### src/rtl/trace_cmd_sequencer_if.sv
// Record-input and LLC command/response signals of trace_cmd_sequencer.
// master = stimulus source plus LLC model, slave = the sequencer itself.
interface trace_cmd_sequencer_if #(
  parameter int CMD_W  = 4,
  parameter int ADDR_W = 32
);
  logic              in_valid;
  logic              in_ready;
  logic [CMD_W-1:0]  in_cmd;
  logic [ADDR_W-1:0] in_addr;
  logic              llc_valid;
  logic              llc_ready;
  logic [CMD_W-1:0]  llc_cmd;
  logic [ADDR_W-1:0] llc_addr;
  logic              llc_rsp_valid;
  logic              llc_rsp_hit;

  modport master (
    output in_valid, in_cmd, in_addr, llc_ready, llc_rsp_valid, llc_rsp_hit,
    input  in_ready, llc_valid, llc_cmd, llc_addr
  );

  modport slave (
    input  in_valid, in_cmd, in_addr, llc_ready, llc_rsp_valid, llc_rsp_hit,
    output in_ready, llc_valid, llc_cmd, llc_addr
  );
endinterface

### src/rtl/trace_cmd_sequencer.sv
// Buffers trace records, issues them to the LLC one at a time, keeps
// read/write/hit/miss statistics and a per-mille hit ratio.
module trace_cmd_sequencer #(
  parameter int CMD_W  = 4,
  parameter int ADDR_W = 32,
  parameter int DEPTH  = 8,
  parameter int CNT_W  = 32
) (
  input  logic                     clk,
  input  logic                     reset,
  trace_cmd_sequencer_if.slave     bus,
  input  logic                     mode_silent,
  output logic                     print_req,
  output logic [CNT_W-1:0]         reads,
  output logic [CNT_W-1:0]         writes,
  output logic [CNT_W-1:0]         hits,
  output logic [CNT_W-1:0]         misses,
  output logic [9:0]               ratio_pm,
  output logic                     ratio_valid,
  output logic [CNT_W-1:0]         drop_cnt,
  output logic [$clog2(DEPTH):0]   fifo_count,
  output logic                     busy
);
  localparam int PW    = $clog2(DEPTH);
  localparam int NUM_W = CNT_W + 10;
  localparam int DEN_W = CNT_W + 1;
  localparam int DCW   = $clog2(NUM_W);

  localparam logic [1:0] IDLE     = 2'd0;
  localparam logic [1:0] ISSUE    = 2'd1;
  localparam logic [1:0] WAIT_RSP = 2'd2;
  localparam logic [1:0] DIV      = 2'd3;

  localparam logic [CMD_W-1:0] CMD_WR       = CMD_W'(1);
  localparam logic [CMD_W-1:0] CMD_LAST_RW  = CMD_W'(2);
  localparam logic [CMD_W-1:0] CMD_LAST_LLC = CMD_W'(6);
  localparam logic [CMD_W-1:0] CMD_CLEAR    = CMD_W'(8);
  localparam logic [CMD_W-1:0] CMD_PRINT    = CMD_W'(9);
  localparam logic [NUM_W-1:0] PM_SCALE     = NUM_W'(1000);

  function automatic logic [CNT_W-1:0] sat_inc(input logic [CNT_W-1:0] v);
    return (&v) ? v : v + CNT_W'(1);
  endfunction

  // ---------------- record FIFO ----------------
  logic [CMD_W-1:0]  cmd_mem  [DEPTH];
  logic [ADDR_W-1:0] addr_mem [DEPTH];
  logic [PW-1:0]     wr_ptr_reg, rd_ptr_reg;
  logic [PW:0]       count_reg, count_next;
  logic              in_ready_reg;
  logic              push, pop;
  logic [CMD_W-1:0]  head_cmd;
  logic [ADDR_W-1:0] head_addr;

  logic [1:0]        state_reg;

  assign push      = bus.in_valid && in_ready_reg;
  assign pop       = (state_reg == IDLE) && (count_reg != '0);
  assign head_cmd  = cmd_mem[rd_ptr_reg];
  assign head_addr = addr_mem[rd_ptr_reg];

  always_comb begin
    count_next = count_reg;
    if (push && !pop)
      count_next = count_reg + (PW+1)'(1);
    else if (pop && !push)
      count_next = count_reg - (PW+1)'(1);
  end

  always_ff @(posedge clk) begin
    if (push) begin
      cmd_mem[wr_ptr_reg]  <= bus.in_cmd;
      addr_mem[wr_ptr_reg] <= bus.in_addr;
    end
  end

  // in_ready is held low through reset and rises on the first clock after it.
  always_ff @(posedge clk or posedge reset) begin
    if (reset) begin
      wr_ptr_reg   <= '0;
      rd_ptr_reg   <= '0;
      count_reg    <= '0;
      in_ready_reg <= 1'b0;
    end else begin
      if (push)
        wr_ptr_reg <= wr_ptr_reg + PW'(1);
      if (pop)
        rd_ptr_reg <= rd_ptr_reg + PW'(1);
      count_reg    <= count_next;
      in_ready_reg <= (count_next < (PW+1)'(DEPTH));
    end
  end

  // ---------------- sequencer and statistics ----------------
  logic              llc_valid_reg;
  logic [CMD_W-1:0]  llc_cmd_reg;
  logic [ADDR_W-1:0] llc_addr_reg;
  logic              print_req_reg;
  logic [CNT_W-1:0]  reads_reg, writes_reg, hits_reg, misses_reg, drop_cnt_reg;
  logic [9:0]        ratio_pm_reg;
  logic              ratio_valid_reg;

  logic [NUM_W-1:0]  div_q_reg;
  logic [DEN_W-1:0]  div_r_reg;
  logic [DEN_W-1:0]  div_d_reg;
  logic [DCW-1:0]    div_cnt_reg;

  logic              head_issue, head_print, head_drop;
  logic              rsp_rw;
  logic [CNT_W-1:0]  hits_upd, misses_upd;
  logic [DEN_W-1:0]  den_init;
  logic [NUM_W-1:0]  num_init;
  logic [DEN_W:0]    rem_shift;
  logic              step_ge;
  logic [DEN_W-1:0]  rem_step;
  logic [NUM_W-1:0]  q_step;

  // Command 7 is neither an LLC command nor illegal: it is consumed silently.
  assign head_issue = (head_cmd <= CMD_LAST_LLC) || (head_cmd == CMD_CLEAR);
  assign head_print = (head_cmd == CMD_PRINT);
  assign head_drop  = (head_cmd > CMD_PRINT);

  assign rsp_rw     = (llc_cmd_reg <= CMD_LAST_RW);
  assign hits_upd   = (rsp_rw && bus.llc_rsp_hit)  ? sat_inc(hits_reg)   : hits_reg;
  assign misses_upd = (rsp_rw && !bus.llc_rsp_hit) ? sat_inc(misses_reg) : misses_reg;
  assign den_init   = {1'b0, hits_upd} + {1'b0, misses_upd};
  assign num_init   = NUM_W'(hits_upd) * PM_SCALE;

  // One restoring-division step; the remainder never exceeds the divisor,
  // so the subtraction is exact in DEN_W bits.
  assign rem_shift  = {div_r_reg, div_q_reg[NUM_W-1]};
  assign step_ge    = (rem_shift >= {1'b0, div_d_reg});
  assign rem_step   = step_ge ? (rem_shift[DEN_W-1:0] - div_d_reg) : rem_shift[DEN_W-1:0];
  assign q_step     = {div_q_reg[NUM_W-2:0], step_ge};

  always_ff @(posedge clk or posedge reset) begin
    if (reset) begin
      state_reg       <= IDLE;
      llc_valid_reg   <= 1'b0;
      llc_cmd_reg     <= '0;
      llc_addr_reg    <= '0;
      print_req_reg   <= 1'b0;
      reads_reg       <= '0;
      writes_reg      <= '0;
      hits_reg        <= '0;
      misses_reg      <= '0;
      drop_cnt_reg    <= '0;
      ratio_pm_reg    <= '0;
      ratio_valid_reg <= 1'b1;
      div_q_reg       <= '0;
      div_r_reg       <= '0;
      div_d_reg       <= '0;
      div_cnt_reg     <= '0;
    end else begin
      print_req_reg <= 1'b0;
      case (state_reg)
        IDLE: begin
          if (pop) begin
            if (head_issue) begin
              state_reg     <= ISSUE;
              llc_valid_reg <= 1'b1;
              llc_cmd_reg   <= head_cmd;
              llc_addr_reg  <= head_addr;
            end else if (head_print) begin
              print_req_reg <= !mode_silent;
            end else if (head_drop) begin
              drop_cnt_reg  <= sat_inc(drop_cnt_reg);
            end
          end
        end
        ISSUE: begin
          if (bus.llc_ready) begin
            llc_valid_reg <= 1'b0;
            state_reg     <= WAIT_RSP;
          end
        end
        WAIT_RSP: begin
          if (bus.llc_rsp_valid) begin
            if (llc_cmd_reg == CMD_CLEAR) begin
              reads_reg       <= '0;
              writes_reg      <= '0;
              hits_reg        <= '0;
              misses_reg      <= '0;
              drop_cnt_reg    <= '0;
              ratio_pm_reg    <= '0;
              ratio_valid_reg <= 1'b1;
              state_reg       <= IDLE;
            end else if (rsp_rw) begin
              if (llc_cmd_reg == CMD_WR)
                writes_reg <= sat_inc(writes_reg);
              else
                reads_reg  <= sat_inc(reads_reg);
              hits_reg        <= hits_upd;
              misses_reg      <= misses_upd;
              div_q_reg       <= num_init;
              div_r_reg       <= '0;
              div_d_reg       <= den_init;
              div_cnt_reg     <= '0;
              ratio_valid_reg <= 1'b0;
              state_reg       <= DIV;
            end else begin
              state_reg <= IDLE;
            end
          end
        end
        DIV: begin
          div_q_reg   <= q_step;
          div_r_reg   <= rem_step;
          div_cnt_reg <= div_cnt_reg + DCW'(1);
          if (div_cnt_reg == DCW'(NUM_W - 1)) begin
            // The quotient is at most 1000, so the low 10 bits hold it.
            ratio_pm_reg    <= (div_d_reg == '0) ? 10'd0 : q_step[9:0];
            ratio_valid_reg <= 1'b1;
            state_reg       <= IDLE;
          end
        end
        default: state_reg <= IDLE;
      endcase
    end
  end

  assign bus.in_ready  = in_ready_reg;
  assign bus.llc_valid = llc_valid_reg;
  assign bus.llc_cmd   = llc_cmd_reg;
  assign bus.llc_addr  = llc_addr_reg;
  assign print_req     = print_req_reg;
  assign reads         = reads_reg;
  assign writes        = writes_reg;
  assign hits          = hits_reg;
  assign misses        = misses_reg;
  assign drop_cnt      = drop_cnt_reg;
  assign ratio_pm      = ratio_pm_reg;
  assign ratio_valid   = ratio_valid_reg;
  assign fifo_count    = count_reg;
  assign busy          = (state_reg != IDLE) || (count_reg != '0);
endmodule

### src/flat_wrapper.sv
// flat-port wrapper written by rule: the top's interface ports become plain ports
module trace_cmd_sequencer_flat 
#(
  parameter int CMD_W  = 4,
  parameter int ADDR_W = 32,
  parameter int DEPTH  = 8,
  parameter int CNT_W  = 32
)
  (clk, reset, mode_silent, print_req, reads, writes, hits, misses, ratio_pm, ratio_valid, drop_cnt, fifo_count, busy, bus_in_valid, bus_in_cmd, bus_in_addr, bus_llc_ready, bus_llc_rsp_valid, bus_llc_rsp_hit, bus_in_ready, bus_llc_valid, bus_llc_cmd, bus_llc_addr);
  trace_cmd_sequencer_if #(.CMD_W(CMD_W), .ADDR_W(ADDR_W)) bus_i ();
  input  logic clk;
  input  logic reset;
  input  logic mode_silent;
  output logic print_req;
  output logic [CNT_W-1:0] reads;
  output logic [CNT_W-1:0] writes;
  output logic [CNT_W-1:0] hits;
  output logic [CNT_W-1:0] misses;
  output logic [9:0] ratio_pm;
  output logic ratio_valid;
  output logic [CNT_W-1:0] drop_cnt;
  output logic [$clog2(DEPTH):0] fifo_count;
  output logic busy;
  input wire logic [$bits(bus_i.in_valid)-1:0] bus_in_valid;
  input wire logic [$bits(bus_i.in_cmd)-1:0] bus_in_cmd;
  input wire logic [$bits(bus_i.in_addr)-1:0] bus_in_addr;
  input wire logic [$bits(bus_i.llc_ready)-1:0] bus_llc_ready;
  input wire logic [$bits(bus_i.llc_rsp_valid)-1:0] bus_llc_rsp_valid;
  input wire logic [$bits(bus_i.llc_rsp_hit)-1:0] bus_llc_rsp_hit;
  output wire logic [$bits(bus_i.in_ready)-1:0] bus_in_ready;
  output wire logic [$bits(bus_i.llc_valid)-1:0] bus_llc_valid;
  output wire logic [$bits(bus_i.llc_cmd)-1:0] bus_llc_cmd;
  output wire logic [$bits(bus_i.llc_addr)-1:0] bus_llc_addr;
  assign bus_i.in_valid = bus_in_valid;
  assign bus_i.in_cmd = bus_in_cmd;
  assign bus_i.in_addr = bus_in_addr;
  assign bus_i.llc_ready = bus_llc_ready;
  assign bus_i.llc_rsp_valid = bus_llc_rsp_valid;
  assign bus_i.llc_rsp_hit = bus_llc_rsp_hit;
  assign bus_in_ready = bus_i.in_ready;
  assign bus_llc_valid = bus_i.llc_valid;
  assign bus_llc_cmd = bus_i.llc_cmd;
  assign bus_llc_addr = bus_i.llc_addr;
  trace_cmd_sequencer #(.CMD_W(CMD_W), .ADDR_W(ADDR_W), .DEPTH(DEPTH), .CNT_W(CNT_W)) u_core (.clk(clk), .reset(reset), .bus(bus_i), .mode_silent(mode_silent), .print_req(print_req), .reads(reads), .writes(writes), .hits(hits), .misses(misses), .ratio_pm(ratio_pm), .ratio_valid(ratio_valid), .drop_cnt(drop_cnt), .fifo_count(fifo_count), .busy(busy));
endmodule
### config.mk
export PLATFORM = asap7
export DESIGN_NAME = trace_cmd_sequencer_flat
export DESIGN_NICKNAME = d
export VERILOG_FILES = /design/src/rtl/trace_cmd_sequencer_if.sv /design/src/rtl/trace_cmd_sequencer.sv /design/src/flat_wrapper.sv
export SDC_FILE = /design/constraint.sdc
export NUM_CORES = 2
export LEC_CHECK = 0
export BUFFER_PORTS_ARGS = -buffer_cell BUFx2_ASAP7_75t_R
export CAP_MARGIN = 10
export CORE_ASPECT_RATIO = 1.75
export CORE_MARGIN = 0.5
export CORE_UTILIZATION = 60
export CORNER = TC
export DETAILED_ROUTE_END_ITERATION = 7
export PLACE_DENSITY = 0.92
export SYNTH_ARGS = -nofsm -noshare
export SYNTH_HDL_FRONTEND = slang
export SYNTH_SLANG_ARGS = --single-unit
### constraint.sdc
# times in ps, capacitances in fF
create_clock -name clk -period 2160 [get_ports clk]
set_clock_uncertainty 5 [all_clocks]
set_input_delay 432 -clock clk [delete_from_list [all_inputs] [get_ports clk]]
set_output_delay 432 -clock clk [all_outputs]
set_load 0.5 [all_outputs]
==> run_results.csv <==
group,metric,value,unit
floorplanning,row_count,152,
place,preCtsSetupSlack,486.6,ps
logic_synthesis,ys.flop_type,"DFFASRHQNx1",
critical_path,critPathRequiredTime,2252,ps
cts,cts.sinks,624,
logic_synthesis,yosysWarningCount,1,
critical_path,worstRegToRegCells,29,
logic_synthesis,syn_avg_cell_area,0.1314,sq um
cts,cts_setup_buffers,0,
global_routing,grt_max_degree,190,
place,hpwlAfterDp,9253,um
critical_path,path_buf_inv,6,
timing,slew-limit-headroom,-12.88,%
place,io_buffers,257,
cells_and_area,antennaDiodeCount,0,
drt,drt-total-wl,12890,um
logic_synthesis,ys_seq_area_share,36.24,%
global_routing,track_usage,14.60,%
floorplanning,die_area,0.001038,sq mm
cells_and_area,area_delta_synth_final,7.283,%
critical_path,crit_path_start,"bus_llc_rsp_hit",
cells_and_area,stdcell_count,5168,
cts,path_clk_slew,20,ps
timing,min_period,1595,ps
floorplanning,ios,258,
timing,whs,50.59,ps
power_and_ir_drop,p_per_area,4008,mW/mm^2
global_routing,grt_pass1_wl,19930,um
place,gp_congestion,0.6305,
timing,timing.final.crit_share,73.86,%
cells_and_area,drive_above_1_share,26.67,%
critical_path,cp.depth,31,
critical_path,cp_slowest_cell,"FAx1",
floorplanning,core,964.0,sq um
place,dp.cells,5110,
drt,vias,41660,
timing,finalMaxSlewViolations,45,
outcome,violations,"slew limit",
drt,ant_nets,0,
critical_path,r2r_slack,711,ps
timing,rsz0062_at_grt,"no",
timing,timing_hold_violations_final,0,
timing,clock.fmax,626.8,MHz
logic_synthesis,synth-seq-cells,624,
cells_and_area,final_util,64.90,%
drt,drc,0,
global_routing,grt_pass1_vias,38750,
job,drv_cap,0,
cells_and_area,fin_nets,4992,
critical_path,crit_type,"in2reg",
drt,drt_iter0_markers,1011,
drt,drt-pass1-iter-count,4,
power_and_ir_drop,total_power,2.508,mW
place,post_dp_cell_area,609.7,sq um
cts,cts-root-buf,"BUFx8",
cells_and_area,layout.cells.most_common_list,"AO21x1 (579), INVx1 (555), NOR2x1 (352)",
critical_path,worstReg2RegEnd,"u_core.div_q_reg[40]$_DFFE_PP0P_",
cts,cts_tree,"done",
critical_path,cp_top_family,"adder cells",
timing,setup_viol,0,
logic_synthesis,synthArstFlopShare,53.85,%
critical_path,end_kind,"flip-flop",
cells_and_area,final_area,625.7,sq um
cells_and_area,largest_reg_flops,256,
floorplanning,fp.dieH,42.24,um
global_routing,gr-total-overflow,0,
cts,cts_made_buffers,30,
logic_synthesis,synth_top_area_share,21.84,%
power_and_ir_drop,p_leak,487.9,nW
hold_path,min_path_type,"reg2reg",
hold_path,min_from,"u_core.div_q_reg[19]$_DFFE_PP0P_",
logic_synthesis,yosys.area.top_type,"DFFASRHQNx1",
outcome,status,"finished with violations",
critical_path,startpoint_type,"input pin",
cts,clock_tree.buffer_depth,3,
hold_path,holdPathEnd,"u_core.div_q_reg[19]$_DFFE_PP0P_",
logic_synthesis,synthTopCellsByArea,"DFFASRHQNx1 (22%), DFFHQNx1 (14%), AO21x1 (8.7%)",
timing,setup_ws,564.7,ps
cts,cts_hold_buf,0,
logic_synthesis,synth.distinct_cells,51,
critical_path,cp.arrival,1688,ps
floorplanning,die_width,24.57,um
critical_path,worst-path-max-fanout,10,
power_and_ir_drop,peakVddDrop,0.002007,V
drt,wire_per_inst,2.494,um
floorplanning,start_util,60.49,%
logic_synthesis,synthCells,4437,
hold_path,hold_depth,1,
critical_path,cp_slowest_stage_delay,177,ps
cts,htree_levels,1,
timing,setup_tns,0,ps
cts,cts_resized,0,
logic_synthesis,netlist_area,583.2,sq um
timing,tightestPinTransition,361.2,ps
critical_path,crit-reg2reg-launch,"u_core.hits[8]$_DFFE_PP0P_",
cells_and_area,layout_commonest_cell,"AO21x1",
drt,viasPerCell,8.062,
cts,clk_latency,110,ps
-- area by class of cell --
type	count	area [sq um]
Multi-Input combinational cell	2994	327.9
Tap cell	304	8.865
Timing Repair Buffer	290	22.79
Tie cell	336	14.70
Clock buffer	40	11.91
Fill cell	4269	338.4
Inverter	564	24.90
Sequential cell	624	211.4
Clock inverter	16	3.193
-- where the power goes --
part           switching (mW)  total (mW)  internal [mW]
clock network           0.125       0.249          0.123
registers               0.145       0.714          0.569
logic                   0.781        1.55          0.764
-- cells in the mapped netlist, types with 29 or more instances --
cell         instances
AND2x2             135
AND3x1             120
AND4x1              44
AO21x1             579
AO32x1              80
AOI21x1             35
BUFx2              236
DFFASRHQNx1        336
DFFHQNx1           288
FAx1               109
INVx1              557
MAJx2               65
NAND2x1            262
NAND3x1             29
NOR2x1             352
OA211x2            180
OA21x2             105
OAI21x1            102
OAI22x1             40
OR2x2              114
OR3x1              146
OR4x1               49
OR5x1               31
XNOR2x2            254
XOR2x2              52
-- logic make-up (layout without fill, tap and decap cells) --
kind of cell | after synthesis | after routing | synth area share, %
simple gates | 1305 | 1305 | 20.53
compound gates | 1200 | 1200 | 21.74
buf+inv | 818 | 910 | 7.518
flops | 624 | 624 | 36.24
xor+xnor | 315 | 315 | 8.685
fa+ha+maj | 174 | 174 | 5.278
other cells | 1 | 336 | 0.007500
-- routing by layer --
layer	wire length, um	track usage (%)	up-vias	share of wire, %
M1	-	-	15130	-
M2	3531	28.90	22950	27
M3	7143	34.12	3184	55
M4	1575	2.741	380	12
M5	598	4.607	10	4.6
M6	4	0	10	0.031
M7	34	0.2909	-	0.26
-- worst max path at each step --
stage,slack (ps),end
2_1_floorplan,449,u_core.ratio_valid$_DFFE_PP1P_
3_3_place_gp,498,u_core.div_q_reg[40]$_DFFE_PP0P_
3_5_place_dp,487,u_core.div_q_reg[40]$_DFFE_PP0P_
4_1_cts,598,u_core.div_q_reg[40]$_DFFE_PP0P_
5_1_grt,553,u_core.div_q_reg[40]$_DFFE_PP0P_
6_report,565,u_core.div_q_reg[40]$_DFFE_PP0P_
(Power assumes the default switching activity.)
